$ cat src/rtl/cobertura_ctrl.sv
// Retractable roof motor controller: synchronises and debounces the light/rain sensors and
// runs the open/close motor FSM with limit stops, reversal dead-time, run timeout and fault latch.
module cobertura_ctrl #(
  parameter int DEB_CYC     = 4,
  parameter int DEAD_CYC    = 8,
  parameter int TIMEOUT_CYC = 100
) (
  input  logic       clk,
  input  logic       rst_n,
  input  logic       L,
  input  logic       U,
  input  logic       Fe,
  input  logic       Fd,
  input  logic       clr_falha,
  output logic       A,
  output logic       F,
  output logic       falha,
  output logic [2:0] estado
);

  localparam int DEB_W  = (DEB_CYC > 1)     ? $clog2(DEB_CYC)     : 1;
  localparam int DEAD_W = (DEAD_CYC > 1)    ? $clog2(DEAD_CYC)    : 1;
  localparam int RUN_W  = (TIMEOUT_CYC > 1) ? $clog2(TIMEOUT_CYC) : 1;

  typedef enum logic [2:0] {
    IDLE     = 3'd0,
    ABRINDO  = 3'd1,
    FECHANDO = 3'd2,
    PAUSA    = 3'd3,
    FALHA    = 3'd4
  } state_e;

  // Bit order of the synchroniser: {Fd, Fe, U, L}
  logic [3:0] sync1_q, sync2_q;
  logic [1:0] warm_q;
  logic [1:0] filt;

  always_ff @(posedge clk or negedge rst_n) begin
    if (!rst_n) begin
      sync1_q <= '0;
      sync2_q <= '0;
      warm_q  <= '0;
    end else begin
      sync1_q <= {Fd, Fe, U, L};
      sync2_q <= sync1_q;
      warm_q  <= {warm_q[0], 1'b1};
    end
  end

  // Debounce L (gi=0) and U (gi=1): filtered value follows after DEB_CYC consecutive mismatches
  for (genvar gi = 0; gi < 2; gi++) begin : g_deb
    logic             filt_q;
    logic [DEB_W-1:0] cnt_q;

    always_ff @(posedge clk or negedge rst_n) begin
      if (!rst_n) begin
        filt_q <= 1'b0;
        cnt_q  <= '0;
      end else if (sync2_q[gi] == filt_q) begin
        cnt_q <= '0;
      end else if (cnt_q == DEB_W'(DEB_CYC - 1)) begin
        filt_q <= sync2_q[gi];
        cnt_q  <= '0;
      end else begin
        cnt_q <= cnt_q + 1'b1;
      end
    end

    assign filt[gi] = filt_q;
  end

  logic fe_s, fd_s, alvo_abrir, ready;
  assign fe_s       = sync2_q[2];
  assign fd_s       = sync2_q[3];
  assign alvo_abrir = filt[0] & ~filt[1];
  // Hold IDLE until the synchronisers carry real input values, not their reset zeros
  assign ready      = warm_q[1];

  state_e              state_q, state_d;
  logic [RUN_W-1:0]    run_cnt_q, run_cnt_d;
  logic [DEAD_W-1:0]   dead_cnt_q, dead_cnt_d;
  logic                a_q, f_q, falha_q;

  always_ff @(posedge clk or negedge rst_n) begin
    if (!rst_n) begin
      state_q    <= IDLE;
      run_cnt_q  <= '0;
      dead_cnt_q <= '0;
      a_q        <= 1'b0;
      f_q        <= 1'b0;
      falha_q    <= 1'b0;
    end else begin
      state_q    <= state_d;
      run_cnt_q  <= run_cnt_d;
      dead_cnt_q <= dead_cnt_d;
      a_q        <= (state_d == ABRINDO);
      f_q        <= (state_d == FECHANDO);
      falha_q    <= (state_d == FALHA);
    end
  end

  always_comb begin
    state_d = state_q;
    if (!ready) begin
      state_d = IDLE;
    end else if (fe_s && fd_s) begin
      state_d = FALHA;
    end else begin
      case (state_q)
        IDLE: begin
          if (alvo_abrir && !fe_s)       state_d = ABRINDO;
          else if (!alvo_abrir && !fd_s) state_d = FECHANDO;
        end
        ABRINDO: begin
          if (fe_s)                                         state_d = IDLE;
          else if (!alvo_abrir)                             state_d = PAUSA;
          else if (run_cnt_q == RUN_W'(TIMEOUT_CYC - 1))    state_d = FALHA;
        end
        FECHANDO: begin
          if (fd_s)                                         state_d = IDLE;
          else if (alvo_abrir)                              state_d = PAUSA;
          else if (run_cnt_q == RUN_W'(TIMEOUT_CYC - 1))    state_d = FALHA;
        end
        PAUSA: begin
          if (dead_cnt_q == DEAD_W'(DEAD_CYC - 1)) state_d = IDLE;
        end
        FALHA: begin
          if (clr_falha) state_d = PAUSA;
        end
        default: state_d = IDLE;
      endcase
    end
  end

  // Counters restart on every state entry and only advance while the state is held
  always_comb begin
    run_cnt_d  = '0;
    dead_cnt_d = '0;
    if (state_d == state_q && (state_q == ABRINDO || state_q == FECHANDO))
      run_cnt_d = run_cnt_q + 1'b1;
    if (state_d == state_q && state_q == PAUSA)
      dead_cnt_d = dead_cnt_q + 1'b1;
  end

  assign A      = a_q;
  assign F      = f_q;
  assign falha  = falha_q;
  assign estado = state_q;

endmodule
$ cat config.mk
export PLATFORM = ihp-sg13g2
export DESIGN_NAME = cobertura_ctrl
export DESIGN_NICKNAME = d
export VERILOG_FILES = /design/src/rtl/cobertura_ctrl.sv
export SDC_FILE = /design/constraint.sdc
export NUM_CORES = 1
export LEC_CHECK = 0
export ABC_AREA = 1
export BUFFER_PORTS_ARGS = -buffer_cell sg13g2_buf_2
export CAP_MARGIN = 20
export CORE_MARGIN = 18
export CORE_UTILIZATION = 28
export CTS_CLUSTER_DIAMETER = 40
export CTS_CLUSTER_SIZE = 7
export DETAILED_ROUTE_END_ITERATION = 7
export PLACE_DENSITY = 0.44
export SETUP_SLACK_MARGIN = 0.05
export SKIP_LAST_GASP = 1
export SYNTH_ARGS = -nofsm -noshare
export SYNTH_HDL_FRONTEND = slang
export SYNTH_SLANG_ARGS = --single-unit
export TNS_END_PERCENT = 10
$ cat constraint.sdc
create_clock -name clk -period 1.4 [get_ports clk]
set_input_delay 0.28 -clock clk [delete_from_list [all_inputs] [get_ports clk]]
set_output_delay 0.28 -clock clk [all_outputs]
set_load 0.02 [all_outputs]
$ cat ihp-sg13g2_excerpts/config.mk
# Some lines of ihp-sg13g2/config.mk
# The design's config.mk overrides what is set with ?=.
export DONT_USE_CELLS += \
sg13g2_lgcp_1 \
sg13g2_sighold \
sg13g2_slgcp_1 \
sg13g2_dfrbp_2
export IO_PLACER_V ?= Metal2
export IO_PLACER_H ?= Metal3
export MIN_ROUTING_LAYER    ?= Metal2
export MAX_ROUTING_LAYER    ?= Metal5
$ cat ihp-sg13g2_excerpts/tech.lef
# Some lines of ihp-sg13g2/lef/sg13g2_tech.lef
LAYER Metal1
  TYPE ROUTING ;
  DIRECTION HORIZONTAL ;
  PITCH 0.42 ;
  WIDTH 0.16 ;
END Metal1
LAYER Metal2
  TYPE ROUTING ;
  DIRECTION VERTICAL ;
  PITCH 0.48 ;
  WIDTH 0.20 ;
END Metal2
LAYER Metal3
  TYPE ROUTING ;
  DIRECTION HORIZONTAL ;
  PITCH 0.42 ;
  WIDTH 0.20 ;
END Metal3
LAYER Metal4
  TYPE ROUTING ;
  DIRECTION VERTICAL ;
  PITCH 0.48 ;
  WIDTH 0.20 ;
END Metal4
LAYER Metal5
  TYPE ROUTING ;
  DIRECTION HORIZONTAL ;
  PITCH 0.42 ;
  WIDTH 0.20 ;
END Metal5
# Some lines of ihp-sg13g2/lef/sg13g2_stdcell.lef
SITE CoreSite
  CLASS CORE ;
  SIZE 0.48 BY 3.78 ;
END CoreSite
$ cat ihp-sg13g2_excerpts/setRC.tcl
# Some lines of ihp-sg13g2/setRC.tcl
# kohm/um and pF/um, for estimates until the routed wires are extracted.
set_layer_rc -layer Metal2 -resistance 2.53519E-03 -capacitance 1.69121E-04
set_layer_rc -layer Metal3 -resistance 1.54329E-03 -capacitance 1.82832E-04
set_layer_rc -layer Metal4 -resistance 6.31424E-04 -capacitance 1.66454E-04
set_layer_rc -layer Metal5 -resistance 6.84051E-04 -capacitance 8.57431E-05
set_wire_rc -signal -resistance 2.07259E-03 -capacitance 1.73072E-04
set_wire_rc -clock -resistance 2.48603E-03 -capacitance 1.44812E-04
$ cat ihp-sg13g2_excerpts/cells.lib
/* Parts of the Liberty data used for synthesis and timing (excerpt, values as in the source). It
   holds, for a selection of cell families, the type with the most instances after synthesis of the
   first run. Some cells of the worst setup path after layout of the first run are included. Delay
   tables are given for some arcs of that path, cut to the rows and columns near its slews and
   loads. Further tables are examples, with their first few index points only. Everything else is
   left out. */
/* ihp-sg13g2/lib/sg13g2_stdcell_typ_1p20V_25C.lib */
library (sg13g2_stdcell_typ_1p20V_25C) {
  delay_model : table_lookup;
  capacitive_load_unit (1,pf);
  leakage_power_unit : "1pW";
  time_unit : "1ns";
  voltage_unit : "1V";
  nom_temperature : 25;
  nom_voltage : 1.2;
  operating_conditions (sg13g2_stdcell_typ_1p20V_25C) {
    process : 1;
    temperature : 25;
    voltage : 1.2;
  }
  power_lut_template (POWER_7x7ds1) {
    variable_1 : input_transition_time;
    variable_2 : total_output_net_capacitance;
  }
  lu_table_template (TIMING_DELAY_7x7ds1) {
    variable_1 : input_net_transition;
    variable_2 : total_output_net_capacitance;
  }
  power_lut_template (passive_POWER_7x1ds1) {
    variable_1 : input_transition_time;
  }
  cell (sg13g2_a21oi_2) {
    area : 14.5152;
    pin (Y) {
      direction : "output";
      function : "!((A1*A2)+B1)";
      timing () {
        related_pin : "A2";
        timing_sense : negative_unate;
        timing_type : combinational;
        cell_rise (TIMING_DELAY_7x7ds1) {
          index_1 ("0.0186, 0.0966, 0.174");
          index_2 ("0.001, 0.0468");
          values ( \
            "0.0509954, 0.185723", \
            "0.0785486, 0.218856", \
            "0.0945351, 0.246691" \
          );
        }
      }
    }
    pin (A1) {
      direction : "input";
      capacitance : 0.00581304;
    }
    pin (A2) {
      direction : "input";
      capacitance : 0.00608028;
    }
    pin (B1) {
      direction : "input";
      capacitance : 0.00564011;
    }
  }
  cell (sg13g2_buf_2) {
    area : 9.072;
    pin (X) {
      direction : "output";
      function : "A";
      timing () {
        related_pin : "A";
        timing_sense : positive_unate;
        timing_type : combinational;
        cell_fall (TIMING_DELAY_7x7ds1) {
          index_1 ("0.0186, 0.0966, 0.174");
          index_2 ("0.001, 0.0468");
          values ( \
            "0.0610477, 0.122568", \
            "0.0973287, 0.160149", \
            "0.121182, 0.185907" \
          );
        }
      }
    }
    pin (A) {
      direction : "input";
      capacitance : 0.00261926;
    }
  }
  cell (sg13g2_dfrbpq_1) {
    area : 48.9888;
    cell_leakage_power : 510.516;
    pin (Q) {
      direction : "output";
      function : "IQ";
    }
    pin (CLK) {
      direction : "input";
      capacitance : 0.00276968;
      internal_power () {
        rise_power (passive_POWER_7x1ds1) {
          index_1 ("0.0186, 0.0966, 0.174");
          values ( \
            "0.0110468, 0.0106605, 0.0106869" \
          );
        }
      }
    }
    pin (D) {
      direction : "input";
      capacitance : 0.00141962;
    }
    pin (RESET_B) {
      direction : "input";
      capacitance : 0.00508666;
    }
    ff (IQ,IQN) {
      clear : "RESET_B'";
      clocked_on : "CLK";
      next_state : "D";
    }
  }
  cell (sg13g2_dfrbpq_2) {
    area : 50.8032;
    pin (Q) {
      direction : "output";
      function : "IQ";
      timing () {
        related_pin : "CLK";
        timing_sense : non_unate;
        timing_type : rising_edge;
        cell_fall (TIMING_DELAY_7x7ds1) {
          index_1 ("0.0186, 0.0966, 0.174");
          index_2 ("0.001, 0.0468");
          values ( \
            "0.166796, 0.229169", \
            "0.204373, 0.266674", \
            "0.229688, 0.291984" \
          );
        }
      }
    }
    pin (CLK) {
      direction : "input";
      capacitance : 0.00277906;
    }
    pin (D) {
      direction : "input";
      capacitance : 0.00142328;
    }
    pin (RESET_B) {
      direction : "input";
      capacitance : 0.00513072;
    }
    ff (IQ,IQN) {
      clear : "RESET_B'";
      clocked_on : "CLK";
      next_state : "D";
    }
  }
  cell (sg13g2_inv_1) {
    area : 5.4432;
    cell_leakage_power : 63.0032;
    pin (Y) {
      direction : "output";
      function : "!(A)";
      timing () {
        related_pin : "A";
        timing_sense : negative_unate;
        timing_type : combinational;
        cell_fall (TIMING_DELAY_7x7ds1) {
          index_1 ("0.0186, 0.0966, 0.174");
          index_2 ("0.001, 0.0234, 0.039");
          values ( \
            "0.0198838, 0.0721482, 0.106608", \
            "0.0396842, 0.11785, 0.155482", \
            "0.0504068, 0.151895, 0.196172" \
          );
        }
      }
    }
    pin (A) {
      direction : "input";
      capacitance : 0.00286745;
    }
  }
  cell (sg13g2_nand2_1) {
    area : 7.2576;
    cell_leakage_power : 81.2456;
    pin (Y) {
      direction : "output";
      function : "!(A*B)";
      internal_power () {
        related_pin : "B";
        rise_power (POWER_7x7ds1) {
          index_1 ("0.0186, 0.0966");
          index_2 ("0.001, 0.0234");
          values ( \
            "0.00191815, 0.00206323", \
            "0.00176814, 0.00192937" \
          );
        }
      }
    }
    pin (A) {
      direction : "input";
      capacitance : 0.00288593;
    }
    pin (B) {
      direction : "input";
      capacitance : 0.00297812;
    }
  }
  cell (sg13g2_nand2_2) {
    area : 10.8864;
    pin (Y) {
      direction : "output";
      function : "!(A*B)";
      timing () {
        related_pin : "A";
        timing_sense : negative_unate;
        timing_type : combinational;
        cell_rise (TIMING_DELAY_7x7ds1) {
          index_1 ("0.0186, 0.0966");
          index_2 ("0.001, 0.0468, 0.078");
          values ( \
            "0.0204448, 0.0866931, 0.130066", \
            "0.0389719, 0.129352, 0.17423" \
          );
        }
      }
    }
    pin (A) {
      direction : "input";
      capacitance : 0.00559162;
    }
    pin (B) {
      direction : "input";
      capacitance : 0.00571313;
    }
  }
  cell (sg13g2_nor2_1) {
    area : 7.2576;
    cell_leakage_power : 82.9235;
    pin (Y) {
      direction : "output";
      function : "!(A+B)";
    }
    pin (A) {
      direction : "input";
      capacitance : 0.00304068;
    }
    pin (B) {
      direction : "input";
      capacitance : 0.00291906;
    }
  }
  cell (sg13g2_nor3_2) {
    area : 16.3296;
    pin (Y) {
      direction : "output";
      function : "!(A+B+C)";
      timing () {
        related_pin : "A";
        timing_sense : negative_unate;
        timing_type : combinational;
        cell_rise (TIMING_DELAY_7x7ds1) {
          index_1 ("0.0186, 0.0966, 0.174");
          index_2 ("0.001, 0.0468, 0.078");
          values ( \
            "0.0698204, 0.274513, 0.411829", \
            "0.0948904, 0.301871, 0.439684", \
            "0.109775, 0.323608, 0.461461" \
          );
        }
      }
    }
    pin (A) {
      direction : "input";
      capacitance : 0.00575969;
    }
    pin (B) {
      direction : "input";
      capacitance : 0.0057518;
    }
    pin (C) {
      direction : "input";
      capacitance : 0.00557185;
    }
  }
}
After elaboration in Yosys (flattened, before gate mapping)
Cells that the tools add are included.
Word-level totals
  output and inout bits: 6
  word-level logic and storage cells: 65
  register bits: 32
  bits of input ports: 7
Operators by class
  muxes and demuxes: 18
  add/subtract/negate cells: 4
  equal/unequal tests: 14
  reductions and logical operators: 12
  bitwise logic cells: 4
Operators with widths (number)
  $mux 3: 12
  $pmux 3 s5: 1
  $eq 3x2->1 const B: 3
  $eq 3x3->1 const B: 3
  $mux 2: 4
  $add 7x1->7 const B: 1
  $eq 7x7->1 const B: 1
  $mux 7: 1
  $eq 3x1->1 const B: 2
  $logic_and 1x1->1: 5
  $add 2x1->2 const B: 2
  $eq 2x2->1 const B: 2
  $reduce_and 2->1: 2
  $add 3x1->3 const B: 1
  $eq 3x3->1: 1
  $logic_not 1->1: 3
  $logic_not 3->1: 1
  $not 1->1: 3
  $eq 1x1->1: 2
  $and 1x1->1: 1
  $logic_or 1x1->1: 1

Logic depth before layout (Yosys ltp)
Gate-level depths: netlist of the first run.
  depth after elaboration: 12
  depth in mapped cells: 14
  depth with buffers taken out: 13

Worst setup path after synthesis of the first run
Ideal clock, no wire load.
  path type: register to register
  from: register state_q[0] (netlist: estado[0])
  to: register run_cnt_q[0]
  library setup time: 0.119 ns
  buffers on the path: 1
  setup slack: 0.179 ns
  clock period less this slack: 1.221 ns
  stages on the path, launching flop included: 14
  data arrival time: 1.102 ns
  required time: 1.281 ns
  path through: dfrbpq_1 > inv_2 > nor3_1 > nand3_1 > nand2_1 > nand2_1 > nand2_2 > nand2_2 > nand2_1 > nand2_1 > a21oi_2 > nand3_1 > buf_4 > nor2b_2
Between the ends
  cells in the longest elaborated chain, start to end: 9
  elaborated cells on any way between the ends: 21
  those cells by class: eq/ne (5); mux (13); reduce/logical (3)
RTL lines
  start: declaration: line 79  | state_e state_q, state_d;
  start signal: assignment: line 93  | state_q <= state_d;
  $mux 3: line 117, 122
  $mux 3, on equally long branches: line 121, 116
  $mux 3, on equally long branches: line 120, 115
  $pmux 3 s5: line 109  | case (state_q)
  $mux 3: line 106  | end else if (fe_s && fd_s) begin
  $mux 3: line 104  | if (!ready) begin
  $eq 3x3->1: line 139  | if (state_d == state_q && (state_q == ABRINDO || state_q == FECHANDO))
  $logic_and 1x1->1 (*): line 139
  $mux 7 (*): line 139
  via run_cnt_d[0]: line 80  | logic [RUN_W-1:0] run_cnt_q, run_cnt_d;
  end signal: assignment: line 94  | run_cnt_q <= run_cnt_d;
  end: declaration: line 80
Mark *: on every way through the listed nets, which the timed path passes. The rest lies on a longest branch.
A chain may end at the register's enable or synchronous reset.

The excerpt's cells in the synthesized netlist of the first run
Instances and area
  dfrbpq_1: number 31, total area 1518.7 µm²
  nand2_1: number 24, total area 174.2 µm²
  inv_1: number 15, total area 81.6 µm²
  nand2_2: number 11, total area 119.8 µm²
  nor2_1: number 11, total area 79.8 µm²
  nor3_2: number 2, total area 32.7 µm²
  a21oi_2: number 1, total area 14.5 µm²
  other types (17): number 52, total area 578.8 µm²
  total: number 147, total area 2600.0 µm²

Worst setup path after layout of the first run, arc by arc
Loads are pin plus wire capacitance. Wire resistance can move a delay away from a plain table lookup.
Launch
  path type: register to register
  launch clock arrival: 0.2156 ns
Arc by arc
  dfrbpq_2: arc CLK to Q, edge in and out rise to fall, input wire delay 0.0000 ns, input slew 0.0342 ns, fanout 4, load 0.0266 pF, arc delay 0.2090 ns, arrival at the output 0.4246 ns
  buf_2: arc A to X, edge in and out fall to fall, input wire delay 0.0004 ns, input slew 0.0532 ns, fanout 3, load 0.0164 pF, arc delay 0.0979 ns, arrival at the output 0.5228 ns
  nor3_2: arc A to Y, edge in and out fall to rise, input wire delay 0.0002 ns, input slew 0.0378 ns, fanout 2, load 0.0082 pF, arc delay 0.1082 ns, arrival at the output 0.6312 ns
  inv_1: arc A to Y, edge in and out rise to fall, input wire delay 0.0001 ns, input slew 0.0900 ns, fanout 2, load 0.0122 pF, arc delay 0.0760 ns, arrival at the output 0.7073 ns
  nor2_2: arc B to Y, edge in and out fall to rise, input wire delay 0.0002 ns, input slew 0.0566 ns, fanout 2, load 0.0144 pF, arc delay 0.0858 ns, arrival at the output 0.7932 ns
  nand2_1: arc B to Y, edge in and out rise to fall, input wire delay 0.0003 ns, input slew 0.0796 ns, fanout 1, load 0.0063 pF, arc delay 0.0788 ns, arrival at the output 0.8723 ns
  nand2_2: arc A to Y, edge in and out fall to rise, input wire delay 0.0001 ns, input slew 0.0520 ns, fanout 3, load 0.0144 pF, arc delay 0.0507 ns, arrival at the output 0.9230 ns
  nand3_1: arc A to Y, edge in and out rise to fall, input wire delay 0.0001 ns, input slew 0.0433 ns, fanout 1, load 0.0076 pF, arc delay 0.0929 ns, arrival at the output 1.0160 ns
  a21oi_2: arc A2 to Y, edge in and out fall to rise, input wire delay 0.0001 ns, input slew 0.0998 ns, fanout 2, load 0.0073 pF, arc delay 0.0987 ns, arrival at the output 1.1148 ns
  nand3_1: arc C to Y, edge in and out rise to fall, input wire delay 0.0000 ns, input slew 0.0617 ns, fanout 3, load 0.0154 pF, arc delay 0.1600 ns, arrival at the output 1.2748 ns
  nor2b_1: arc A to Y, edge in and out fall to rise, input wire delay 0.0002 ns, input slew 0.1470 ns, fanout 1, load 0.0047 pF, arc delay 0.0922 ns, arrival at the output 1.3672 ns
End of the path
  data arrival time: 1.3673 ns
  required time: 1.4852 ns
  setup slack: 0.1179 ns

==> metrics.txt, run 1 <==
Reg clk slew, reported paths about 0.040 ns; share of layout cells above drive strength 1 33.9%; wirelength, routed between 3000 and 4000 um; Synth area leaders dfrbpq_1, nand2_1, nand2_2; first-pass GRT wire length slightly below 6000 um; clock sinks 31; Yosys cell types 24; Syn Inst Count about 150; Tot Pwr roughly 2.2 mW; data required time of the critical path between 1 and 1.5 ns; FP Rows 25; Post-Layout Cell Count about 190; I/O pin count 13; Ys Warns 1; gpl congestion 0.460; status finished, final reports clean; detailed-route wire length per cell 20.7 um; routed wl Metal3 1590 um; Port Buffers 12; setup tns final 0 ns; max-fanout violation count 0; # setup viols final 0; Congestion Overflow GR 0; post-synth top area cell dfrbpq_1; GRT Total Usage under 10%; Die H around 130 um; largest net degree at the start of global routing 9; Post-synth top flop dfrbpq_1; CTS tree built; max_cap viols 0; Post-DP Area 0.00275 mm^2; DP HPWL between 2000 and 3000 um; register area between 0.0015 and 0.002 mm^2; drt first-iter violations 36; dpl cells between 150 and 200; Worst EP arrival 1.37 ns; share of the synthesized area in the top cell type around three fifths; crit end category register; Via density 5.42; mapped cell area 0.00260 mm^2; drt first pass iters 4; Clk Latency, worst-skew pair about 0.22 ns; WS Path Type register to register; clock buffers created by TritonCTS 9; Syn Area/Cell between 15 and 20 um^2; Die W ~130 um; HP Class input port to register; peak supply drop 4.82 mV; Crit Path Max Fanout 4; initial antenna violation count 0; area grow syn2layout 15.8%; sequential area share after synthesis around three fifths; Max clock buf depth 2; DRC Markers 0; initial core utilization roughly 29%; most common cell in the netlist dfrbpq_1; Metal4 wire length ~50 um; PnR worst setup slack 0.118 ns; RSZ-0062 raised after global routing true; Slew @ Worst Pin roughly 0.24 ns; Synth Net Count ~150; Root Buffer buf_4; Fin Clk Skew 0.00413 ns; Tcrit/Tclk final roughly nine tenths; Metal2 WL 2210 um; H-tree levels 3; Layout Nets ~190; Tapcells 0; Final Cell Area 0.00301 mm^2; Relative slew margins approximately nine tenths; vias in the first global route 1019; final antenna-violating net count 0; leakage power roughly 390 nW; final hold viol count 0; DR vias roughly 1.0k; Multi-input gate area 967 um^2; # diodes 0; Core Footprint 0.00907 mm^2; pwr/cell area approximately 730 mW/mm^2; Fmax 780 MHz; synthesized flop and latch total 31; dpl ws roughly 0.031 ns; Tmin final between 1 and 1.5 ns; die area about 0.018 mm^2; critical path launch point type register; commonest cells in the netlist dfrbpq_1, nand2_1, inv_1; Slew Limit Fails 0; FILL cells slightly above 600
[registers in the layout, summed over array words and instances, names as in the netlist, 2 cells and up]
register / count
dead_cnt_q: 3
estado: 2
g_deb.cnt_q: 4
g_deb.filt_q: 2
run_cnt_q: 7
sync1_q: 4
sync2_q: 4
warm_q: 2
[layout by cell type, fill, tap and decap left out, types with 2 or more instances in the layout]
cell type	count
buf_1	17
xor2_1	3
dfrbpq_1	26
xnor2_1	6
nor3_2	4
nor2b_2	9
nor2_2	4
inv_2	4
dfrbpq_2	5
nand3_1	9
nor2b_1	5
nor2_1	8
nor3_1	3
nand2_2	12
a21oi_1	2
buf_2	13
buf_4	10
mux2_1	2
nand2_1	23
inv_1	15
[cell families (layout without fill, tap and decap cells)]
| group | count (synthesis) | after routing | share of synthesized area [%] |
|---|---|---|---|
| mux | 2 | 2 | 1.40 |
| xor+xnor | 9 | 9 | 5.02 |
| other cells | 1 | 1 | 0.279 |
| flops | 31 | 31 | 58.4 |
| compound gates | 5 | 5 | 2.16 |
| simple gates | 78 | 78 | 27.5 |
| buf+inv | 21 | 60 | 5.23 |
[per-stage QoR]
step	util (%)	hold WS, ns
floorplan	-	0.184
global placement	30.3	0.185
detailed placement	30.3	0.184
CTS	31.9	0.128
global route	33.2	0.113
finish	33.2	0.146
[path summary, 6_finish.rpt]
kind,to,cells after the start,slack [ns],startpoint
worst max register to register,dead_cnt_q[1],10,0.12,falha
min in group asynchronous,run_cnt_q[4],1,0.29,rst_n
worst min register to register,sync2_q[3],0,0.19,sync1_q[3]
worst max-delay path,dead_cnt_q[1],10,0.12,falha
max in group asynchronous,dead_cnt_q[2],2,0.81,rst_n
worst min-delay path,sync1_q[0],1,0.15,L
[area by class of cell]
| class | instances | share of cell area, % |
|---|---|---|
| Sequential cell | 31 | 50.8 |
| Multi-Input combinational cell | 94 | 32.1 |
| Timing Repair Buffer | 31 | 8.50 |
| Clock buffer | 9 | 4.34 |
| Inverter | 19 | 3.86 |
| Tie cell | 1 | 0.241 |
| Clock inverter | 1 | 0.181 |
[worst max-delay path, cell delays in order (launching register included)]
cell and delay (ns):
dfrbpq_2 0.21, buf_2 0.10, nor3_2 0.11, inv_1 0.08, nor2_2 0.09, nand2_1 0.08, nand2_2 0.05, nand3_1 0.09
a21oi_2 0.10, nand3_1 0.16, nor2b_1 0.09
[where the power goes]
part	switching (mW)	total (mW)	internal, mW
logic	0.194	0.356	0.162
clock network	0.198	0.435	0.236
registers	0.0542	1.40	1.35
[timing repair]
| item | 4_1_cts | 5_1_grt |
|---|---|---|
| endpoints found under the setup margin | 10 | 10 |
| endpoints found under the hold margin | 0 | 0 |
| pin swaps | 0 | 6 |
| resized for setup | 2 | 10 |
| hold buffers | 0 | 0 |
| setup buffers | 0 | 11 |
| gates cloned | 0 | 0 |
[metal layers]
| layer | part of all wire, % | global-route usage, % | vias to the layer above |
|---|---|---|---|
| Metal1 | - | - | 558 |
| Metal2 | 57 | 8.35 | 436 |
| Metal4 | 1.3 | 0 | 0 |
| Metal5 | 0 | 0 | - |
| Metal3 | 41 | 5.23 | 14 |
No activity file was read; power rests on OpenSTA's default activity.
==> run 2, diff against run 1 <==
CELL_PAD_IN_SITES_DETAIL_PLACEMENT = 0   (was default)
CELL_PAD_IN_SITES_GLOBAL_PLACEMENT = 1   (was default)
PLACE_DENSITY = 0.54   (was 0.44)
clock period = 1.1 ns   (was 1.4 ns; I/O delays follow)
==> run 2 against run 1 <==
Against the previous run:
- the flow now finishes with violations (setup timing)
- power is 37% higher
- maximum frequency up 0.67%
- sequential share of layout area is 6.6 points lower
- via count up 21%
- clock skew shrank 0.0017 ns
- global-route usage rose by 0.82 points
- worst setup slack lost 0.29 ns
- clock power is 46% higher
- non-clock buffer count up 53
- critical path type unchanged
==> metrics.txt, run 2 (synthesized netlist as in run 1, its figures left out) <==
status complete, but fails checks; failing checks setup timing; pwr/cell area 868 mW/mm^2 (+19%); gpl congestion 0.456 (-0.74%); Worst EP arrival 1.38 ns (about the same); vias in the first global route 1319 (+29%); Fin Clk Skew 0.00240 ns (-0.00173 ns); FILL cells 585 (-3.1%); largest net degree at the start of global routing 9 (unchanged); Max clock buf depth 2 (unchanged); wirelength, routed 4590 um (+19%); DRC Markers 0 (unchanged); DP HPWL 3000 um (+7.3%); Comb pwr share 19.9% (+3.7 points); Relative slew margins 90.6% (about the same); Tmin final 1.27 ns (-0.00850 ns); Post-Layout Cell Count 245 (+32%); HP Class input port to register; Via density 4.96 (-8.4%); Slew @ Worst Pin 0.236 ns (-0.000582 ns); final hold slack 0.0837 ns (-0.0622 ns); PnR worst setup slack -0.174 ns (-0.292 ns); commonest non-fill, non-tap cells in the layout buf_1, dfrbpq_1, nand2_1; data required time of the critical path 1.21 ns (-0.28 ns); # setup viols final 14 (+14); Clk Latency, worst-skew pair 0.22 ns (about the same); Crit Path Max Fanout 7 (+3); FP Rows 25 (unchanged); Slew Limit Fails 0 (unchanged); Layout Nets 247 (+27%); setup tns final -2.10 ns (-2.10 ns); Root Buffer buf_4; share of layout cells above drive strength 1 26.9% (-6.9 points); CP max-delay cell dfrbpq_2; Fmax 785 MHz (+0.67%); Sw Ratio 21.1% (+0.75 points); Die H 132 um (unchanged); Metal2 WL 2710 um (+23%); CTS Hold Bufs 0 (unchanged); Post-DP Area 0.00301 mm^2 (+9.4%); Tcrit/Tclk final 116% (+24 points); Largest register FFs 7 (unchanged); Clk network pwr share 21.2% (+1.4 points); Crit path largest cell delay 0.22 ns (about the same); cells on worst reg2reg path 12 (+2); clock sinks 31 (unchanged); leakage power 365 nW (-7.0%); Final Cell Area 0.00346 mm^2 (+15%); drt first pass iters 4 (unchanged); detailed-route wire length per cell 18.7 um (-9.4%); initial core utilization 28.7% (unchanged); max-fanout violation count 0 (unchanged); GRT Total Usage 4.12% (+0.82 points); sequential share of power 59.0% (-5.0 points); hold path depth 1 (unchanged); RSZ-0062 raised after global routing true; final hold viol count 0 (unchanged); WS Path Type register to register; CP dominant cell by count nand3_1; Metal4 wire length 91 um (+82%); final antenna-violating net count 0 (unchanged); max_cap viols 0 (unchanged); Core Footprint 0.00907 mm^2 (unchanged); Tot Pwr 3.01 mW (+37%); clock buffers created by TritonCTS 9 (unchanged); Net Switching 633 uW (+42%); area grow syn2layout 33.2%; reg-to-reg setup timing slack -0.17 ns (-0.29 ns); crit end category register; CP Depth 12 (+2); Internal 2.37 mW (+36%); H-tree levels 3 (unchanged); most common cell after layout, fill and taps aside buf_1; Congestion Overflow GR 0 (unchanged); largest register by flop count run_cnt_q; peak supply drop 4.86 mV (+0.80%); Port Buffers 12 (unchanged); Tapcells 0 (unchanged); CP top delay family simple AND/OR/NAND/NOR gates; I/O pin count 13 (unchanged); die area 0.0175 mm^2 (unchanged); Top Metal Used Metal4; Post-Route Utilization 38.2% (+5.0 points); DR vias 1216 (+21%); # diodes 0 (unchanged); Die W 132 um (unchanged); drt first-iter violations 46 (+28%); cells along the critical path inv_4, nand2_1, nor2_1, nand2_1, nand3_1, nor2b_2, nand2_2, nand3_1, a21oi_2, nand3_1, buf_8, nor2b_2; dpl cells 199 (+21%); routed wl Metal3 1780 um (+12%); first-pass GRT wire length 7670 um (+29%); CTS tree built; initial antenna violation count 0 (unchanged); critical path launch point type register; sum of buffers and inverters on the critical path 2 (unchanged); Reg clk slew, reported paths 0.04 ns (about the same); dpl ws -0.152 ns (-0.183 ns)
run 2: cell count changes in the layout (fill, tap and decap cells not counted), sizes merged:
cell  before  now
buf       40   99
run 2: layout make-up:
type                            count  area (um^2)  area share, %
Timing Repair Buffer               84          648           18.7
Sequential cell                    31         1530           44.2
Tie cell                            1         7.26          0.210
Clock buffer                       15          174           5.03
Clock inverter                      1         5.44          0.157
Multi-Input combinational cell     94          974           28.1
Inverter                           19          125           3.61
run 2: path summary, 6_finish.rpt:
| check | from | endpoint |
|---|---|---|
| setup / recovery | falha | run_cnt_q[3] |
| hold / removal | L | sync1_q[0] |
| setup reg to reg | falha | run_cnt_q[3] |
| hold reg to reg | sync1_q[2] | sync2_q[2] |
| max in group asynchronous | rst_n | dead_cnt_q[1] |
| min in group asynchronous | rst_n | run_cnt_q[0] |
run 2: power groups by stage:
stage / combinational, mW / clock (mW) / sequential [mW]
after floorplan: 0.283 / 0 / 1.80
after global placement: 0.480 / 0 / 1.79
after detailed placement: 0.479 / 0 / 1.79
after CTS: 0.577 / 0.661 / 1.77
after global routing: 0.672 / 0.722 / 1.78
final: 0.597 / 0.636 / 1.77
run 2: layer usage:
layer / GRT usage, % / up-vias
Metal2: 10.8 / 527
Metal5: 0 / -
Metal1: - / 673
Metal4: 0 / 0
Metal3: 6.22 / 16
run 2: repair_timing:
item	4_1_cts	5_1_grt
cloned	0	0
endpoints found under the setup margin	10	14
setup buffers	27	5
gates resized for setup	12	3
pin swaps	8	7
==> run 3, diff against run 2 <==
SKIP_LAST_GASP = default   (was 1)
TNS_END_PERCENT = 50   (was 10)
==> run 3 against run 2 <==
Against the previous run:
- sequential share of layout area grew 0.84 points
- via count decreased by 5.1%
- first-iteration DRC count up 15%
- die area unchanged
- register-to-register slack about the same
- the run still ends with setup timing unresolved
- sequential power about the same
- count of clock-buffer cells in the layout unchanged
- largest power group unchanged
- cell area down 2.1%
- clock power grew 2%
- critical path depth grew 2
- global-route usage down 0.44 points
- combinational power barely moved
==> metrics.txt, run 3 (synthesized netlist as in run 1, its figures left out) <==
Crit Path Max Fanout 4 (-3); dpl ws -0.207 ns (-0.0548 ns); failing checks setup timing; initial antenna violation count 0 (unchanged); cells along the critical path nor2b_2, nor2_2, nand2_1, nand2_1, nand2_1, nand2_2, buf_1, nand3_1, nand2_1, a21oi_2, buf_1, nand3_1, buf_4, nor2b_1; die area 0.0175 mm^2 (unchanged); Metal4 wire length 102 um (+12%); WS Path Type register to register; DP HPWL 3100 um (+3.1%); Tmin final 1.29 ns (+0.0139 ns); vias in the first global route 1212 (-8.1%); Worst EP arrival 1.39 ns (about the same); max_cap viols 0 (unchanged); PnR worst setup slack -0.187 ns (-0.0139 ns); drt first pass iters 4 (unchanged); Tot Pwr 3.02 mW (+0.54%); DRC Markers 0 (unchanged); CTS tree built; Relative slew margins 90.9% (+0.32 points); leakage power 371 nW (+1.8%); sum of buffers and inverters on the critical path 3 (+1); pwr/cell area 891 mW/mm^2 (+2.7%); DR vias 1154 (-5.1%); first-pass GRT wire length 6810 um (-11%); final hold slack 0.0786 ns (-0.00506 ns); Max clock buf depth 2 (unchanged); Core Footprint 0.00907 mm^2 (unchanged); commonest non-fill, non-tap cells in the layout buf_1, dfrbpq_1, nand2_1; Fmax 777 MHz (-1.1%); H-tree levels 3 (unchanged); FILL cells 585 (unchanged); initial core utilization 28.7% (unchanged); Post-Route Utilization 37.4% (-0.80 points); detailed-route wire length per cell 18.8 um (+0.31%); Metal2 WL 2270 um (-17%); RSZ-0062 raised after global routing true; reg2reg start g_deb[0].filt_q; CTS Hold Bufs 0 (unchanged); clock sinks 31 (unchanged); clock buffers created by TritonCTS 9 (unchanged); Reg clk slew, reported paths 0.04 ns (about the same); Slew @ Worst Pin 0.228 ns (-0.00806 ns); Largest register FFs 7 (unchanged); Via density 4.97 (+0.22%); Layout Nets 234 (-5.3%); reg-to-reg setup timing slack -0.19 ns (about the same); cells on worst reg2reg path 14 (+2); most common cell after layout, fill and taps aside buf_1; routed wl Metal3 1990 um (+12%); final antenna-violating net count 0 (unchanged); CP max-delay cell dfrbpq_1; Congestion Overflow GR 0 (unchanged); wirelength, routed 4360 um (-5.0%); CP top delay family simple AND/OR/NAND/NOR gates; gpl congestion 0.472 (+3.4%); crit end category register; Fin Clk Skew 0.00620 ns (+0.00380 ns); Crit path largest cell delay 0.19 ns (-0.03 ns); area grow syn2layout 30.4%; GRT Total Usage 3.67% (-0.44 points); largest register by flop count run_cnt_q; Die W 132 um (unchanged); final hold viol count 0 (unchanged); # diodes 0 (unchanged); HP Class input port to register; Root Buffer buf_4; crit path to dead_cnt_q[1]; Port Buffers 12 (unchanged); I/O pin count 13 (unchanged); Die H 132 um (unchanged); Slew Limit Fails 0 (unchanged); max-fanout violation count 0 (unchanged); CP dominant cell by count nand2_1; largest net degree at the start of global routing 9 (unchanged); peak supply drop 4.41 mV (-9.1%); drt first-iter violations 53 (+15%); Reg-to-Reg End dead_cnt_q[1]; FP Rows 25 (unchanged); CP Depth 14 (+2); # setup viols final 11 (-3); status complete, but fails checks; data required time of the critical path 1.20 ns (about the same); Tcrit/Tclk final 117% (+1.3 points); Clk Latency, worst-skew pair 0.22 ns (about the same); critical path launch point type register; Crit. Startpoint g_deb[0].filt_q; Tapcells 0 (unchanged); share of layout cells above drive strength 1 30.2% (+3.2 points)
[run 3: changes by cell type in the layout (fill, tap and decap cells not counted), sizes merged]
cell  before  now
buf       99   86
[run 3: area by class of cell]
| class | count | area [um^2] | area share, % |
|---|---|---|---|
| clock inverter | 1 | 5.44 | 0.161 |
| tie | 1 | 7.26 | 0.214 |
| sequential | 31 | 1530 | 45.0 |
| multi-input combinational | 94 | 994 | 29.3 |
| inverter | 19 | 120 | 3.53 |
| timing repair buffer | 71 | 564 | 16.6 |
| clock buffer | 15 | 174 | 5.14 |
[run 3: stage by stage]
stage / instance area, um^2 / TNS [ns] / cells
2_1_floorplan: 2630 / -0.116 / 147
5_1_grt: 3390 / -3.08 / 232
6_report: 3390 / -1.62 / 232
3_3_place_gp: 3040 / -1.69 / 201
4_1_cts: 3300 / -1.65 / 225
3_5_place_dp: 3040 / -1.55 / 201
[run 3: repair_timing]
action / 4_1_cts / 5_1_grt
pin swaps: 6 / 7
setup buffers: 8 / 8
endpoints found under the setup margin: 10 / 14
gates resized for setup: 7 / 6
[run 3: routing by layer]
layer   share of wire [%]  global-route usage, %
Metal5                  0                      0
Metal4                2.3                      0
Metal3                 46                   6.24
Metal2                 52                   8.75
[run 3: worst min path at each step]
| stage | start | end | slack (ns) | depth (start not counted) |
|---|---|---|---|---|
| final | Fd | sync1_q[3] | 0.08 | 1 |
| after global routing | L | sync1_q[0] | 0.05 | 1 |
| after CTS | Fd | sync1_q[3] | 0.07 | 1 |
| after detailed placement | sync1_q[1] | sync2_q[1] | 0.18 | 0 |
| after global placement | sync1_q[1] | sync2_q[1] | 0.19 | 0 |
| after floorplan | sync1_q[0] | sync2_q[0] | 0.18 | 0 |
[run 3: power by group]
part / total (mW) / internal (mW) / switching, mW
sequential: 1.78 / 1.71 / 0.0640
combinational: 0.594 / 0.295 / 0.300
clock: 0.650 / 0.363 / 0.287
